==> config.mk <==
export PLATFORM = ihp-sg13g2
export DESIGN_NAME = serial_adder
export DESIGN_NICKNAME = d
export VERILOG_FILES = /design/src/rtl/serial_adder.sv
export SDC_FILE = /design/constraint.sdc
export NUM_CORES = 1
export LEC_CHECK = 0
export ABC_CLOCK_PERIOD_IN_PS = 1950
export BUFFER_PORTS_ARGS = -buffer_cell sg13g2_buf_2
export CAP_MARGIN = 40
export CORE_AREA = 24 24 122 125
export CTS_CLUSTER_SIZE = 5
export DETAILED_ROUTE_END_ITERATION = 7
export DIE_AREA = 0 0 146 149
export REMOVE_ABC_BUFFERS = 1
export SYNTH_ARGS = -nofsm -noshare
export SYNTH_HDL_FRONTEND = slang
export SYNTH_SLANG_ARGS = --single-unit
==> constraint.sdc <==
create_clock -name clk_i -period 1.95 [get_ports clk_i]
set_input_delay 0.195 -clock clk_i [delete_from_list [all_inputs] [get_ports clk_i]]
set_output_delay 0.195 -clock clk_i [all_outputs]
set_load 0.01 [all_outputs]
==> src/rtl/serial_adder.sv <==
`default_nettype none
// ============================================================================
//  Module   : serial_adder
//  Purpose  : Bit-serial WIDTH-bit adder with carry-in. One full-adder cell
//             and a carry flop consume one operand bit per clock, LSB first.
//             Start/busy/done handshake; S/COUT/OVF hold between operations.
//  Revision : 1.0  initial release
// ============================================================================
module serial_adder #(
   parameter int WIDTH = 8                // operand/sum width, 1..32
) (
   input  logic             clk_i,
   input  logic             rst_i,        // asynchronous, active-high
   input  logic             start_i,
   input  logic [WIDTH-1:0] a_i,
   input  logic [WIDTH-1:0] b_i,
   input  logic             cin_i,
   output logic [WIDTH-1:0] s_o,
   output logic             cout_o,
   output logic             ovf_o,
   output logic             busy_o,
   output logic             done_o
);

   // Counter only needs to reach WIDTH-1; keep at least one bit for WIDTH=1.
   localparam int CW = (WIDTH > 1) ? $clog2(WIDTH) : 1;
   localparam logic [CW-1:0] c_LAST = CW'(WIDTH - 1);

   localparam logic [0:0] c_IDLE = 1'b0;
   localparam logic [0:0] c_RUN  = 1'b1;

   logic [0:0]       state_q, state_d;
   logic [WIDTH-1:0] a_sr_q, a_sr_d;
   logic [WIDTH-1:0] b_sr_q, b_sr_d;
   logic [WIDTH-1:0] res_q, res_d;
   logic             carry_q, carry_d;
   logic [CW-1:0]    cnt_q, cnt_d;
   logic [WIDTH-1:0] s_q, s_d;
   logic             cout_q, cout_d;
   logic             ovf_q, ovf_d;
   logic             busy_q, busy_d;
   logic             done_q, done_d;

   logic             w_sum_bit;
   logic             w_carry_nxt;
   logic [WIDTH-1:0] w_res_nxt;

   // Full-adder cell on the current LSBs and the carry flop.
   always_comb begin
      w_sum_bit   = a_sr_q[0] ^ b_sr_q[0] ^ carry_q;
      w_carry_nxt = (a_sr_q[0] & b_sr_q[0]) | (carry_q & (a_sr_q[0] ^ b_sr_q[0]));
   end

   // The new sum bit enters at the MSB so after WIDTH shifts bit 0 is the LSB.
   generate
      if (WIDTH == 1) begin : g_res_one
         assign w_res_nxt = w_sum_bit;
      end else begin : g_res_wide
         assign w_res_nxt = {w_sum_bit, res_q[WIDTH-1:1]};
      end
   endgenerate

   // Next-state logic: accept in IDLE, one bit per cycle in RUN.
   always_comb begin
      state_d = state_q;
      a_sr_d  = a_sr_q;
      b_sr_d  = b_sr_q;
      res_d   = res_q;
      carry_d = carry_q;
      cnt_d   = cnt_q;
      s_d     = s_q;
      cout_d  = cout_q;
      ovf_d   = ovf_q;
      busy_d  = busy_q;
      done_d  = 1'b0;
      case (state_q)
         c_IDLE: begin
            if (start_i) begin
               a_sr_d  = a_i;
               b_sr_d  = b_i;
               carry_d = cin_i;
               cnt_d   = '0;
               busy_d  = 1'b1;
               state_d = c_RUN;
            end
         end
         c_RUN: begin
            a_sr_d  = a_sr_q >> 1;
            b_sr_d  = b_sr_q >> 1;
            carry_d = w_carry_nxt;
            res_d   = w_res_nxt;
            cnt_d   = cnt_q + CW'(1);
            if (cnt_q == c_LAST) begin
               // carry_q is the carry into the MSB on this final step.
               s_d     = w_res_nxt;
               cout_d  = w_carry_nxt;
               ovf_d   = carry_q ^ w_carry_nxt;
               busy_d  = 1'b0;
               done_d  = 1'b1;
               cnt_d   = '0;
               state_d = c_IDLE;
            end
         end
         default: begin
            state_d = c_IDLE;
            busy_d  = 1'b0;
         end
      endcase
   end

   // State registers with asynchronous clear.
   always_ff @(posedge clk_i or posedge rst_i) begin
      if (rst_i) begin
         state_q <= c_IDLE;
         a_sr_q  <= '0;
         b_sr_q  <= '0;
         res_q   <= '0;
         carry_q <= 1'b0;
         cnt_q   <= '0;
         s_q     <= '0;
         cout_q  <= 1'b0;
         ovf_q   <= 1'b0;
         busy_q  <= 1'b0;
         done_q  <= 1'b0;
      end else begin
         state_q <= state_d;
         a_sr_q  <= a_sr_d;
         b_sr_q  <= b_sr_d;
         res_q   <= res_d;
         carry_q <= carry_d;
         cnt_q   <= cnt_d;
         s_q     <= s_d;
         cout_q  <= cout_d;
         ovf_q   <= ovf_d;
         busy_q  <= busy_d;
         done_q  <= done_d;
      end
   end

   assign s_o    = s_q;
   assign cout_o = cout_q;
   assign ovf_o  = ovf_q;
   assign busy_o = busy_q;
   assign done_o = done_q;

endmodule
`default_nettype wire

==> ihp-sg13g2_excerpts/config.mk <==
# Some lines of ihp-sg13g2/config.mk
# A value set with ?= is a default, which the design's own settings replace.
export DONT_USE_CELLS += \
sg13g2_lgcp_1 \
sg13g2_sighold \
sg13g2_slgcp_1 \
sg13g2_dfrbp_2
export IO_PLACER_V ?= Metal2
export IO_PLACER_H ?= Metal3
export MIN_ROUTING_LAYER    ?= Metal2
export MAX_ROUTING_LAYER    ?= Metal5
==> ihp-sg13g2_excerpts/tech.lef <==
# Some lines of ihp-sg13g2/lef/sg13g2_tech.lef
LAYER Metal1
  TYPE ROUTING ;
  DIRECTION HORIZONTAL ;
  PITCH 0.42 ;
  WIDTH 0.16 ;
END Metal1
LAYER Metal2
  TYPE ROUTING ;
  DIRECTION VERTICAL ;
  PITCH 0.48 ;
  WIDTH 0.20 ;
END Metal2
LAYER Metal3
  TYPE ROUTING ;
  DIRECTION HORIZONTAL ;
  PITCH 0.42 ;
  WIDTH 0.20 ;
END Metal3
LAYER Metal4
  TYPE ROUTING ;
  DIRECTION VERTICAL ;
  PITCH 0.48 ;
  WIDTH 0.20 ;
END Metal4
LAYER Metal5
  TYPE ROUTING ;
  DIRECTION HORIZONTAL ;
  PITCH 0.42 ;
  WIDTH 0.20 ;
END Metal5
# Some lines of ihp-sg13g2/lef/sg13g2_stdcell.lef
SITE CoreSite
  CLASS CORE ;
  SIZE 0.48 BY 3.78 ;
END CoreSite
==> ihp-sg13g2_excerpts/setRC.tcl <==
# Some lines of ihp-sg13g2/setRC.tcl
# Resistance in kohm and capacitance in pF, per um of wire. Final timing uses extracted values instead.
set_layer_rc -layer Metal2 -resistance 2.53519E-03 -capacitance 1.69121E-04
set_layer_rc -layer Metal3 -resistance 1.54329E-03 -capacitance 1.82832E-04
set_layer_rc -layer Metal4 -resistance 6.31424E-04 -capacitance 1.66454E-04
set_layer_rc -layer Metal5 -resistance 6.84051E-04 -capacitance 8.57431E-05
set_wire_rc -signal -resistance 2.07259E-03 -capacitance 1.73072E-04
set_wire_rc -clock -resistance 2.48603E-03 -capacitance 1.44812E-04
==> ihp-sg13g2_excerpts/cells.lib <==
/* Parts of the Liberty data used for synthesis and timing (excerpt, values as in the source).
   Cells: for some kinds of gate, the type with the most total area after synthesis of the first
   run. It also covers part of the worst setup path after synthesis of the first run. Delay tables
   are given for some arcs of that path, cut to the rows and columns near its slews and loads. Of an
   arc's conditions, only those that set its delay on the path are kept. Everything else is left
   out. */
/* ihp-sg13g2/lib/sg13g2_stdcell_typ_1p20V_25C.lib */
library (sg13g2_stdcell_typ_1p20V_25C) {
  delay_model : table_lookup;
  capacitive_load_unit (1,pf);
  leakage_power_unit : "1pW";
  time_unit : "1ns";
  voltage_unit : "1V";
  input_threshold_pct_fall : 50;
  input_threshold_pct_rise : 50;
  nom_temperature : 25;
  nom_voltage : 1.2;
  output_threshold_pct_fall : 50;
  output_threshold_pct_rise : 50;
  slew_lower_threshold_pct_fall : 20;
  slew_lower_threshold_pct_rise : 20;
  slew_upper_threshold_pct_fall : 80;
  slew_upper_threshold_pct_rise : 80;
  operating_conditions (sg13g2_stdcell_typ_1p20V_25C) {
    process : 1;
    temperature : 25;
    voltage : 1.2;
  }
  lu_table_template (TIMING_DELAY_7x7ds1) {
    variable_1 : input_net_transition;
    variable_2 : total_output_net_capacitance;
  }
  cell (sg13g2_a21oi_1) {
    area : 9.072;
    cell_leakage_power : 114.477;
    pin (Y) {
      direction : "output";
      function : "!((A1*A2)+B1)";
    }
    pin (A1) {
      direction : "input";
      capacitance : 0.00301392;
      rise_capacitance : 0.00298592;
      fall_capacitance : 0.00304192;
    }
    pin (A2) {
      direction : "input";
      capacitance : 0.00304949;
      rise_capacitance : 0.00309582;
      fall_capacitance : 0.00300316;
    }
    pin (B1) {
      direction : "input";
      capacitance : 0.00287829;
      rise_capacitance : 0.0029488;
      fall_capacitance : 0.00280779;
    }
  }
  cell (sg13g2_buf_16) {
    area : 45.36;
    pin (X) {
      direction : "output";
      function : "A";
      timing () {
        related_pin : "A";
        timing_sense : positive_unate;
        timing_type : combinational;
        cell_fall (TIMING_DELAY_7x7ds1) {
          index_1 ("0.0186, 0.0966");
          index_2 ("0.001, 0.3744");
          values ( \
            "0.0631229, 0.12956", \
            "0.100157, 0.167888" \
          );
        }
      }
    }
    pin (A) {
      direction : "input";
      capacitance : 0.0170499;
      rise_capacitance : 0.0173358;
      fall_capacitance : 0.016764;
    }
  }
  cell (sg13g2_dfrbpq_1) {
    area : 48.9888;
    cell_leakage_power : 510.516;
    pin (Q) {
      direction : "output";
      function : "IQ";
      timing () {
        related_pin : "CLK";
        timing_sense : non_unate;
        timing_type : rising_edge;
        cell_rise (TIMING_DELAY_7x7ds1) {
          index_1 ("0.0186, 0.0966");
          index_2 ("0.001, 0.0234");
          values ( \
            "0.156312, 0.221556", \
            "0.193883, 0.259702" \
          );
        }
      }
    }
    pin (CLK) {
      direction : "input";
      capacitance : 0.00276968;
      rise_capacitance : 0.00296935;
      fall_capacitance : 0.00253673;
    }
    pin (D) {
      direction : "input";
      capacitance : 0.00141962;
      rise_capacitance : 0.00140953;
      fall_capacitance : 0.00142972;
    }
    pin (RESET_B) {
      direction : "input";
      capacitance : 0.00508666;
      rise_capacitance : 0.00509659;
      fall_capacitance : 0.00507838;
    }
    ff (IQ,IQN) {
      clear : "RESET_B'";
      clocked_on : "CLK";
      next_state : "D";
    }
  }
  cell (sg13g2_mux2_1) {
    area : 18.144;
    cell_leakage_power : 246.339;
    pin (X) {
      direction : "output";
      function : "(!S*A0)+(S*A1)";
      timing () {
        related_pin : "S";
        timing_sense : negative_unate;
        timing_type : combinational;
        when : "(A0 * !A1)";
        cell_rise (TIMING_DELAY_7x7ds1) {
          index_1 ("0.0186, 0.0966, 0.174");
          index_2 ("0.001, 0.0234");
          values ( \
            "0.115562, 0.184804", \
            "0.148863, 0.218209", \
            "0.169573, 0.238893" \
          );
        }
      }
    }
    pin (A0) {
      direction : "input";
      capacitance : 0.00278055;
      rise_capacitance : 0.00282301;
      fall_capacitance : 0.00273808;
    }
    pin (A1) {
      direction : "input";
      capacitance : 0.00288461;
      rise_capacitance : 0.0029269;
      fall_capacitance : 0.00284232;
    }
    pin (S) {
      direction : "input";
      capacitance : 0.00505031;
      rise_capacitance : 0.00509659;
      fall_capacitance : 0.00500403;
    }
  }
  cell (sg13g2_nand4_1) {
    area : 10.8864;
    pin (Y) {
      direction : "output";
      function : "!(A*B*C*D)";
      timing () {
        related_pin : "D";
        timing_sense : negative_unate;
        timing_type : combinational;
        cell_fall (TIMING_DELAY_7x7ds1) {
          index_1 ("0.0186, 0.0966, 0.174");
          index_2 ("0.001, 0.0234, 0.039");
          values ( \
            "0.0829563, 0.26089, 0.383439", \
            "0.108794, 0.289985, 0.412895", \
            "0.1265, 0.313436, 0.436884" \
          );
        }
      }
    }
    pin (A) {
      direction : "input";
      capacitance : 0.00287103;
      rise_capacitance : 0.00290247;
      fall_capacitance : 0.00283958;
    }
    pin (B) {
      direction : "input";
      capacitance : 0.00301034;
      rise_capacitance : 0.00310698;
      fall_capacitance : 0.00291369;
    }
    pin (C) {
      direction : "input";
      capacitance : 0.00302907;
      rise_capacitance : 0.00313842;
      fall_capacitance : 0.00291972;
    }
    pin (D) {
      direction : "input";
      capacitance : 0.00299934;
      rise_capacitance : 0.00312127;
      fall_capacitance : 0.00287742;
    }
  }
  cell (sg13g2_nor2b_1) {
    area : 9.072;
    cell_leakage_power : 130.258;
    pin (Y) {
      direction : "output";
      function : "!(A+!B_N)";
    }
    pin (A) {
      direction : "input";
      capacitance : 0.00292348;
      rise_capacitance : 0.00299738;
      fall_capacitance : 0.00284958;
    }
    pin (B_N) {
      direction : "input";
      capacitance : 0.00226593;
      rise_capacitance : 0.00229613;
      fall_capacitance : 0.00223574;
    }
  }
  cell (sg13g2_o21ai_1) {
    area : 9.072;
    cell_leakage_power : 126.64;
    pin (Y) {
      direction : "output";
      function : "!((A1+A2)*B1)";
    }
    pin (A1) {
      direction : "input";
      capacitance : 0.00337155;
      rise_capacitance : 0.00346418;
      fall_capacitance : 0.00327892;
    }
    pin (A2) {
      direction : "input";
      capacitance : 0.0033406;
      rise_capacitance : 0.00352754;
      fall_capacitance : 0.00315366;
    }
    pin (B1) {
      direction : "input";
      capacitance : 0.00320963;
      rise_capacitance : 0.00329962;
      fall_capacitance : 0.00311964;
    }
  }
}
The excerpt's cells in the synthesized netlist of the first run.
Instances and area: dfrbpq_1 (count 40, total area 1959.6 µm²); mux2_1 (count 17, total area 308.4 µm²); o21ai_1 (count 21, total area 190.5 µm²); a21oi_1 (count 17, total area 154.2 µm²); nor2b_1 (count 17, total area 154.2 µm²); buf_16 (count 1, total area 45.4 µm²); nand4_1 (count 1, total area 10.9 µm²); other types (11) (count 47, total area 402.8 µm²); total (count 161, total area 3226.0 µm²).

Cell delays on the worst setup path before layout of the first run. OpenSTA, ideal clock, no wires.

Kind: flip-flop to flip-flop. Clock arrival at the launching flip-flop: 0.0000 ns.

Arcs: dfrbpq_1 (timing arc CLK to Q, transitions rise to rise, input transition 0.0000 ns, output load 0.0168 pF, arc delay 0.1934 ns, arrival at the output 0.1934 ns); nand4_1 (timing arc D to Y, transitions rise to fall, input transition 0.0780 ns, output load 0.0036 pF, arc delay 0.1231 ns, arrival at the output 0.3166 ns); buf_4 (timing arc A to X, transitions fall to fall, input transition 0.0809 ns, output load 0.0346 pF, arc delay 0.1159 ns, arrival at the output 0.4325 ns); buf_16 (timing arc A to X, transitions fall to fall, input transition 0.0425 ns, output load 0.0385 pF, arc delay 0.0812 ns, arrival at the output 0.5136 ns); mux2_1 (timing arc S to X, transitions fall to rise, input transition 0.0240 ns, output load 0.0014 pF, arc delay 0.1191 ns, arrival at the output 0.6328 ns).

Arrival: 0.6328 ns. Data required time: 1.8318 ns. Setup slack: 1.1990 ns.

==> results_dict.tcl, run 1 <==
set metrics [dict create \
    setup_viol 0 \
    drive_above_1_share_pct 19.23 \
    power_leakage_uw 0.3890 \
    grt_pass1_vias 1275 \
    min_path_type "primary input to flop" \
    grt_first_pass_wirelength_um 7718 \
    rsz0062_at_grt "false" \
    ios 32 \
    slew_headroom_pct 91.20 \
    cts_tree "built" \
    critPathMaxFanout 8 \
    setup_tns_ns 0 \
    status "completed" \
    ys_warn_count 1 \
    startpoint_type "flop" \
    cts_hold_repair.buffers 0 \
    vias 1154 \
    syn_area_um2 3226 \
    overflow 0 \
    antenna_found_initial 0 \
    path_common_cell "buf_1" \
    synth_cells 161 \
    synth_cell_type_count 18 \
    cp-end-kind "flop" \
    initial_utilization_pct 33.52 \
    drt_wl_total_um 4897 \
    clk_pin_slew_worst_paths_ns 0.04 \
    taps 0 \
    vdd_drop_max_mv 4.737 \
    worst_pin_slew_ns 0.2208 \
    crit_arrival_ns 1.19 \
    critPathMaxStageDelay_ns 0.29 \
    slew_violations 0 \
    cp_slowest_cell "dfrbpq_1" \
    diodes 0 \
    finClkSkew_ns 0.005900 \
    track_usage_pct 3.375 \
    hold_violations 0 \
    clock.fmax_ghz 0.9138 \
    coreArea_um2 9624 \
    die_w_um 146 \
    path_class "flop to flop" \
    period_needed_ns 1.094 \
    ys_seq_elements 40 \
    drt_iter0_markers 79 \
    drc 0 \
    rows 26 \
    syn_area_per_cell_um2 20.04 \
    grt_max_degree 9 \
    cts_setup_buffers 0 \
    dieHeight_um 149 \
    hpwl_um 3847 \
    cts-resized-gates 0 \
    portBuffers 31 \
    cap_viol_max_count 0 \
    die-area_um2 21750 \
    wl_per_cell_um 23.54 \
    required_ns 2.05 \
    cts_buffers 9 \
    drv_fanout 0 \
    path_cells "buf_1, buf_1, buf_1, nand2_1, o21ai_1" \
    p_per_area_nw_per_um2 736.2 \
    cts.path.max_buffers 2 \
    post-route-period-util_pct 56.12 \
    synthToLayoutAreaGrowth_pct 12.49 \
    final_cell_mix "dfrbpq_1, buf_2, o21ai_1" \
    ys_seq_area_share_pct 60.74 \
    clock_latency_ns 0.23 \
    drt_pass1_iterations 4 \
    whs_ns 0.1465 \
    final_nets 230 \
    viasPerCell 5.548 \
    critical-path-top-delay-family "buffers and inverters" \
    root_buffer "buf_4" \
    layout_commonest_cell "dfrbpq_1" \
    cts.sinks 40 \
    crit_buf_inv 3 \
    place_congestion 0.4769 \
    h-tree-depth 3 \
    ant_nets 0 \
]
[per-stage QoR]
step / area (µm²) / worst slack [ns] / std cells / utilization, % / total power, µW
after CTS: 3629 / 0.8422 / 208 / 37.71 / 2707
after floorplan: 3086 / 0.1494 / 150 / - / 2142
final: 3629 / 0.8556 / 208 / 37.71 / 2671
after global placement: 3498 / 0.8998 / 199 / 36.35 / 2355
after detailed placement: 3498 / 0.8463 / 199 / 36.35 / 2370
after global routing: 3629 / 0.7290 / 208 / 37.71 / 2835
[routing by layer]
| metal | part of all wire (%) | vias to the layer above | wire length (µm) | track usage [%] |
|---|---|---|---|---|
| Metal1 | - | 671 | - | - |
| Metal2 | 54 | 475 | 2620 | 8.373 |
| Metal3 | 46 | 8 | 2247 | 5.488 |
| Metal4 | 0.59 | 0 | 29 | 0 |
| Metal5 | 0 | - | 0 | 0 |
[report_power, final]
part           total, µW  internal [µW]  switching (µW)
logic                616            356             259
clock network        336            169             167
registers           1720           1580             140
total               2670           2110             566
[final timing paths]
path / depth (start not counted) / to / slack, ns / start
max: 5 / a_sr_q[5]$_DFFE_PP0P_ / 0.86 / state_q$_DFF_PP0_
min: 3 / b_sr_q[7]$_DFFE_PP0P_ / 0.15 / b_i[7]
max reg2reg: 5 / a_sr_q[5]$_DFFE_PP0P_ / 0.86 / state_q$_DFF_PP0_
min reg2reg: 2 / ovf_o$_DFFE_PP0P_ / 0.29 / ovf_o$_DFFE_PP0P_
max in group asynchronous: 3 / ovf_o$_DFFE_PP0P_ / 1.35 / rst_i
min in group asynchronous: 2 / carry_q$_DFFE_PP0P_ / 0.31 / rst_i
[cell families after synthesis]
logic type | count (synthesis) | share of synthesized area (%)
AND/OR/NAND/NOR | 45 | 11.47
multiplexers | 17 | 9.561
buffers and inverters | 15 | 5.006
XOR/XNOR | 4 | 1.800
AO/OA/AOI/OAI | 40 | 11.42
flip-flops | 40 | 60.74
[worst reg2reg max path, stage delays in order, from the launching register on]
cell and delay, ns:
dfrbpq_1 0.29, buf_1 0.19, buf_1 0.18, buf_1 0.19
nand2_1 0.09, o21ai_1 0.04
[registers in the layout, indices dropped and copies added (netlist names)]
register / count
ovf_o: 1
a_sr_q: 8
busy_o: 1
b_sr_q: 8
done_o: 1
cnt_q: 3
cout_o: 1
carry_q: 1
state_q: 1
s_o: 8
res_q: 7
[area by class of cell]
| cell class | instances | area [µm²] |
|---|---|---|
| Clock buffer | 9 | 130.6 |
| Fill cell | 622 | 5995 |
| Inverter | 4 | 21.77 |
| Multi-Input combinational cell | 106 | 1105 |
| Sequential cell | 40 | 1960 |
| Timing Repair Buffer | 49 | 411.9 |
[cells in the mapped netlist (all sizes together)]
master	instances	area, µm²
o21ai	21	190.5
nor2	2	14.52
inv	4	21.77
a22oi	1	10.85
xnor2	3	43.55
nand4	1	10.89
nor2b	17	154.2
mux2	17	308.4
buf	11	139.7
a21oi	17	154.2
a21o	1	12.70
dfrbpq	40	1960
xor2	1	14.52
nand2	20	145.2
nand2b	5	45.36
No activity file was read; power rests on OpenSTA's default activity.
==> run 2, diff against run 1 <==
- ABC_CLOCK_PERIOD_IN_PS: 1950 -> 1100
- clock period: 1.95 -> 1.1 ns (I/O delays scaled with it)
==> run 2 against run 1 <==
  * Non-clock buffer count up 5
  * Die area is the same
  * Fmax up 19%
  * Combinational power up 82%
  * Sequential share of layout area is 0.80 points lower
  * Global-route usage is essentially flat
  * Register-to-register slack got worse by 0.68 ns
  * Wire length down 1.5%
  * Via count increased by 2.1%
  * First-iteration DRC count is 56% lower
  * Cell count is 2.4% higher
  * Highest routed layer is now Metal3
==> results_dict.tcl, run 2 (synthesis results as in run 1) <==
set metrics [dict create \
    status "completed" \
    clock.fmax_ghz 1.085 \
    drt_pass1_iterations 3 \
    pwr-share-clk_pct 12.5 \
    synthToLayoutAreaGrowth_pct 14.17 \
    fill_cells 620 \
    switchingPower_uw 1006 \
    cts-resized-gates 0 \
    worst_pin_slew_ns 0.2221 \
    h-tree-depth 3 \
    grt_pass1_vias 1365 \
    final_nets 235 \
    power_frac_seq_pct 63.9 \
    cts_buffers 9 \
    r2r-start "state_q$_DFF_PP0_" \
    wl_per_cell_um 22.64 \
    antenna_found_initial 0 \
    cts.sinks 40 \
    hpwl_um 3752 \
    crit_arrival_ns 1.02 \
    final_cells 213 \
    drv_fanout 0 \
    place_congestion 0.4766 \
    dieHeight_um 149 \
    p_per_area_nw_per_um2 1290 \
    cp-startpoint "state_q$_DFF_PP0_" \
    ant_nets 0 \
    dp_cells 204 \
    cts_setup_buffers 0 \
    die-area_um2 21750 \
    layout_commonest_cell "dfrbpq_1" \
    slew_violations 0 \
    power_frac_comb_pct 23.6 \
    hp-start "a_i[7]" \
    drive_above_1_share_pct 19.72 \
    die_w_um 146 \
    final_cell_mix "dfrbpq_1, buf_2, o21ai_1, buf_1, nand2_1" \
    taps 0 \
    internal-power_uw 3743 \
    diodes 0 \
    critPathMaxFanout 8 \
    period_needed_ns 0.9215 \
    cap_viol_max_count 0 \
    cp-end-kind "flop" \
    initial_utilization_pct 33.52 \
    drt_iter0_markers 35 \
    clock_latency_ns 0.22 \
    finClkSkew_ns 0.003791 \
    setup_viol 0 \
    grt_first_pass_wirelength_um 7855 \
    portBuffers 31 \
    vias 1178 \
    slew_headroom_pct 91.14 \
    clk_pin_slew_worst_paths_ns 0.04 \
    rows 26 \
    drc 0 \
    root_buffer "buf_4" \
    startpoint_type "flop" \
    post-route-period-util_pct 83.77 \
    grt_max_degree 9 \
    ios 32 \
    hold_violations 0 \
    cts_tree "built" \
    min_path_type "primary input to flop" \
    power_leakage_uw 0.3862 \
    cts.path.max_buffers 2 \
    overflow 0 \
    rsz0062_at_grt "false" \
    swShare_pct 21.19 \
    viasPerCell 5.531 \
    setup_tns_ns 0 \
    vdd_drop_max_mv 13.76 \
    track_usage_pct 3.338 \
    drt_wl_total_um 4823 \
    coreArea_um2 9624 \
    cts_hold_repair.buffers 0 \
    path_class "flop to flop" \
    required_ns 1.20 \
]
[run 2: power by group through the flow]
stage	sequential [µW]	combinational [µW]	clock, µW
2_1_floorplan	3120	677	0
3_3_place_gp	3060	1130	0
3_5_place_dp	3070	1140	0
4_1_cts	3050	1140	618
5_1_grt	3090	1270	680
6_report	3040	1120	595
[run 2: worst max-delay path: stages (launching register included)]
cell and delay (ns):
dfrbpq_1 0.23, buf_1 0.16, buf_1 0.17, buf_1 0.16
o21ai_1 0.08
[run 2: layout make-up]
class | count | area, µm² | share of cell area [%]
clock buffers | 9 | 130.6 | 3.547
inverters | 4 | 21.77 | 0.5911
multi-input cells | 106 | 1105 | 30.00
flip-flops and latches | 40 | 1960 | 53.20
repair buffers | 54 | 466.3 | 12.66
[run 2: path summary, 6_finish.rpt]
| path | to | slack, ns | cells past startpoint |
|---|---|---|---|
| hold reg to reg | b_sr_q[2]$_DFFE_PP0P_ | 0.28 | 2 |
| hold / removal | a_sr_q[7]$_DFFE_PP0P_ | 0.06 | 3 |
| min in group asynchronous | state_q$_DFF_PP0_ | 0.19 | 3 |
| setup reg to reg | a_sr_q[5]$_DFFE_PP0P_ | 0.18 | 4 |
| max in group asynchronous | b_sr_q[7]$_DFFE_PP0P_ | 0.64 | 4 |
| setup / recovery | a_sr_q[5]$_DFFE_PP0P_ | 0.18 | 4 |
[run 2: per-layer routing]
metal   GRT usage (%)  vias up  part of all wire (%)  wire [µm]
Metal4              0        0                     0          0
Metal3          6.178        0                    49       2353
Metal1              -      681                     -          -
Metal2          7.275      497                    51       2470
Metal5              0        -                     0          0
[run 2: per-stage QoR]
step           instance area [µm²]  hold slack (ns)  worst slack, ns  power, µW  utilization, %
6_report                      3683          0.05935           0.1785       4750           38.27
5_1_grt                       3683          0.03994          0.08088       5043           38.27
4_1_cts                       3683          0.04519           0.1829       4809           38.27
3_5_place_dp                  3553           0.2745           0.1979       4208           36.92
3_3_place_gp                  3553           0.2700           0.2051       4186           36.92
2_1_floorplan                 3086           0.1913          -0.7006       3798               -
==> run 3, diff against run 2 <==
- ABC_AREA: not set -> 1
- ABC_CLOCK_PERIOD_IN_PS: 1100 -> 800
- CORE_AREA: 24 24 122 125 -> 24 24 121 124
- DIE_AREA: 0 0 146 149 -> 0 0 145 148
- clock period: 1.1 -> 0.8 ns (I/O delays scaled with it)
==> run 3 against run 2 <==
  * Cell count up 21%
  * Non-clock buffer count up 11
  * Die area down 1.4%
  * Via count up 17%
  * Critical endpoint is now s_o[5]$_DFFE_PP0P_
  * Largest cell class unchanged
==> results_dict.tcl, run 3 <==
set metrics [dict create \
    die-area_um2 21460 \
    track_usage_pct 3.694 \
    coreArea_um2 9163 \
    syn_area_um2 3159 \
    taps 0 \
    synth_cells 191 \
    seq_area_um2 1961 \
    place_ws_ns -0.02525 \
    path_class "flop to flop" \
    finalPower_uw 6629 \
    final_core_util_pct 42.06 \
    grt_max_degree 9 \
    ant_nets 0 \
    required_ns 0.90 \
    drt_iter0_markers 80 \
    hold_violations 0 \
    h-tree-depth 3 \
    overflow 0 \
    hpwl_um 4163 \
    r2r-start "cnt_q[1]$_DFFE_PP0P_" \
    ios 32 \
    cp_slowest_cell "dfrbpq_1" \
    drt_wl_total_um 5576 \
    ys_seq_area_share_pct 62.03 \
    p_per_area_nw_per_um2 1720 \
    status "completed" \
    cts.sinks 40 \
    ys_warn_count 1 \
    rsz0062_at_grt "true" \
    vdd_drop_max_mv 13.81 \
    r2r-end "s_o[5]$_DFFE_PP0P_" \
    rows 25 \
    yosys.area.top_type_share_pct 62.03 \
    clock.fmax_ghz 1.252 \
    synth_flop_cell "dfrbpq_1" \
    cts_buffers 9 \
    portBuffers 31 \
    path_depth 6 \
    cp-startpoint "cnt_q[1]$_DFFE_PP0P_" \
    dieHeight_um 148 \
    vias 1380 \
    syn_area_per_cell_um2 16.54 \
    cts.path.max_buffers 2 \
    path_cells "nand2_2, nor3_2, buf_2, buf_8, nor2_1, a21oi_1" \
    layout_commonest_cell "nand2_1" \
    power_leakage_uw 0.3471 \
    ys_seq_elements 40 \
    final_nets 279 \
    grt_first_pass_wirelength_um 8632 \
    cts_tree "built" \
    critPathMaxFanout 8 \
    critPathMaxStageDelay_ns 0.19 \
    wl_per_cell_um 21.70 \
    cap_viol_max_count 0 \
    reg2reg_setup_slack_ns 0.001 \
    worst_pin_slew_ns 0.2173 \
    setup_viol 0 \
    slew_violations 0 \
    antenna_found_initial 0 \
    yosys.area.top_type "dfrbpq_1" \
    cp-end-kind "flop" \
    multiInputGateArea_um2 1012 \
    critical-path-top-delay-family "buffers and inverters" \
    setup_slack_ns 0.001179 \
    endpoint "s_o[5]$_DFFE_PP0P_" \
    period_needed_ns 0.7988 \
    synthMostInstantiatedCell "nand2_1" \
    clock_latency_ns 0.22 \
    diodes 0 \
    drt_pass1_iterations 4 \
    startpoint_type "flop" \
    r2r_cells 6 \
    viasPerCell 5.370 \
    slew_headroom_pct 91.33 \
    min_path_type "primary input to flop" \
    fill_cells 593 \
    drc 0 \
    final_cell_mix "nand2_1, buf_2, dfrbpq_1" \
    synthToLayoutAreaGrowth_pct 22.00 \
    synth_cell_type_count 16 \
    root_buffer "buf_4" \
    initial_utilization_pct 34.48 \
    clk_pin_slew_worst_paths_ns 0.04 \
    place_congestion 0.4879 \
    drive_above_1_share_pct 27.24 \
    crit_arrival_ns 0.90 \
    netlist_top_cells_area "dfrbpq_1, nand2_1, nand3_1, o21ai_1, inv_1" \
    drv_fanout 0 \
    grt_pass1_vias 1417 \
    design_area_um2 3854 \
    placed_area_um2 3585 \
    crit_buf_inv 2 \
    die_w_um 145 \
    finClkSkew_ns 0.004216 \
    synthTopCellsByCount "nand2_1, dfrbpq_1, inv_1" \
    post-route-period-util_pct 99.85 \
    whs_ns 0.02118 \
]
-- run 3: changes by cell type after synthesis, moves of 8 or more --
cell	before	now
inv_1	4	20
a21oi_1	17	9
mux2_1	17	0
nand2_1	20	71
o21ai_1	21	13
nor2b_1	17	0
nand3_1	0	16
-- run 3: worst min-delay path by stage --
stage / cells past startpoint / endpoint / startpoint / slack (ns)
2_1_floorplan: 2 / a_sr_q[7]$_DFFE_PP0P_ / a_i[7] / 0.18
3_3_place_gp: 3 / b_sr_q[7]$_DFFE_PP0P_ / b_i[7] / 0.25
3_5_place_dp: 3 / a_sr_q[7]$_DFFE_PP0P_ / a_i[7] / 0.25
4_1_cts: 3 / a_sr_q[7]$_DFFE_PP0P_ / a_i[7] / 0.01
5_1_grt: 3 / b_sr_q[7]$_DFFE_PP0P_ / b_i[7] / 0.009
6_report: 3 / a_sr_q[7]$_DFFE_PP0P_ / a_i[7] / 0.02
-- run 3: area by class of cell --
cell class                      instances  area share (%)
Clock buffer                            9           3.390
Inverter                               21           3.013
Multi-Input combinational cell        122           26.27
Sequential cell                        40           50.89
Timing Repair Buffer                   65           16.43
-- run 3: kinds of logic after synthesis --
group	share of synthesized area, %
buffers and inverters	6.893
flip-flops	62.03
XOR/XNOR	0.4595
AND/OR/NAND/NOR	23.95
AO/OA/AOI/OAI	6.662
-- run 3: per-stage QoR --
step,TNS [ns],instances
after floorplan,-16.14,183
after global routing,-0.6446,257
after global placement,-0.2491,242
after CTS,0,254
final,0,257
after detailed placement,-0.1854,242
-- run 3: what timing repair did --
item / 4_1_cts / 5_1_grt
endpoints found under the setup margin: 24 / 34
hold buffers: 0 / 0
pin swaps: 1 / 3
gates resized for setup: 2 / 17
setup buffers: 3 / 3
cloned: 0 / 0
-- run 3: power by group --
| part | internal (µW) | switching, µW |
|---|---|---|
| sequential | 3870 | 275 |
| clock | 412 | 428 |
| combinational | 762 | 877 |
| total | 5050 | 1580 |
-- run 3: worst min-delay path, stage by stage --
cell	delay, ns
buf_2	0.06
nand2_1	0.03
o21ai_1	0.04
-- run 3: metal layers --
metal | wire length [µm] | up-vias | share of wire, % | track usage (%)
Metal1 | - | 766 | - | -
Metal2 | 3017 | 602 | 54 | 9.381
Metal3 | 2496 | 12 | 45 | 5.841
Metal4 | 62 | 0 | 1.1 | 0
Metal5 | 0 | - | 0 | 0
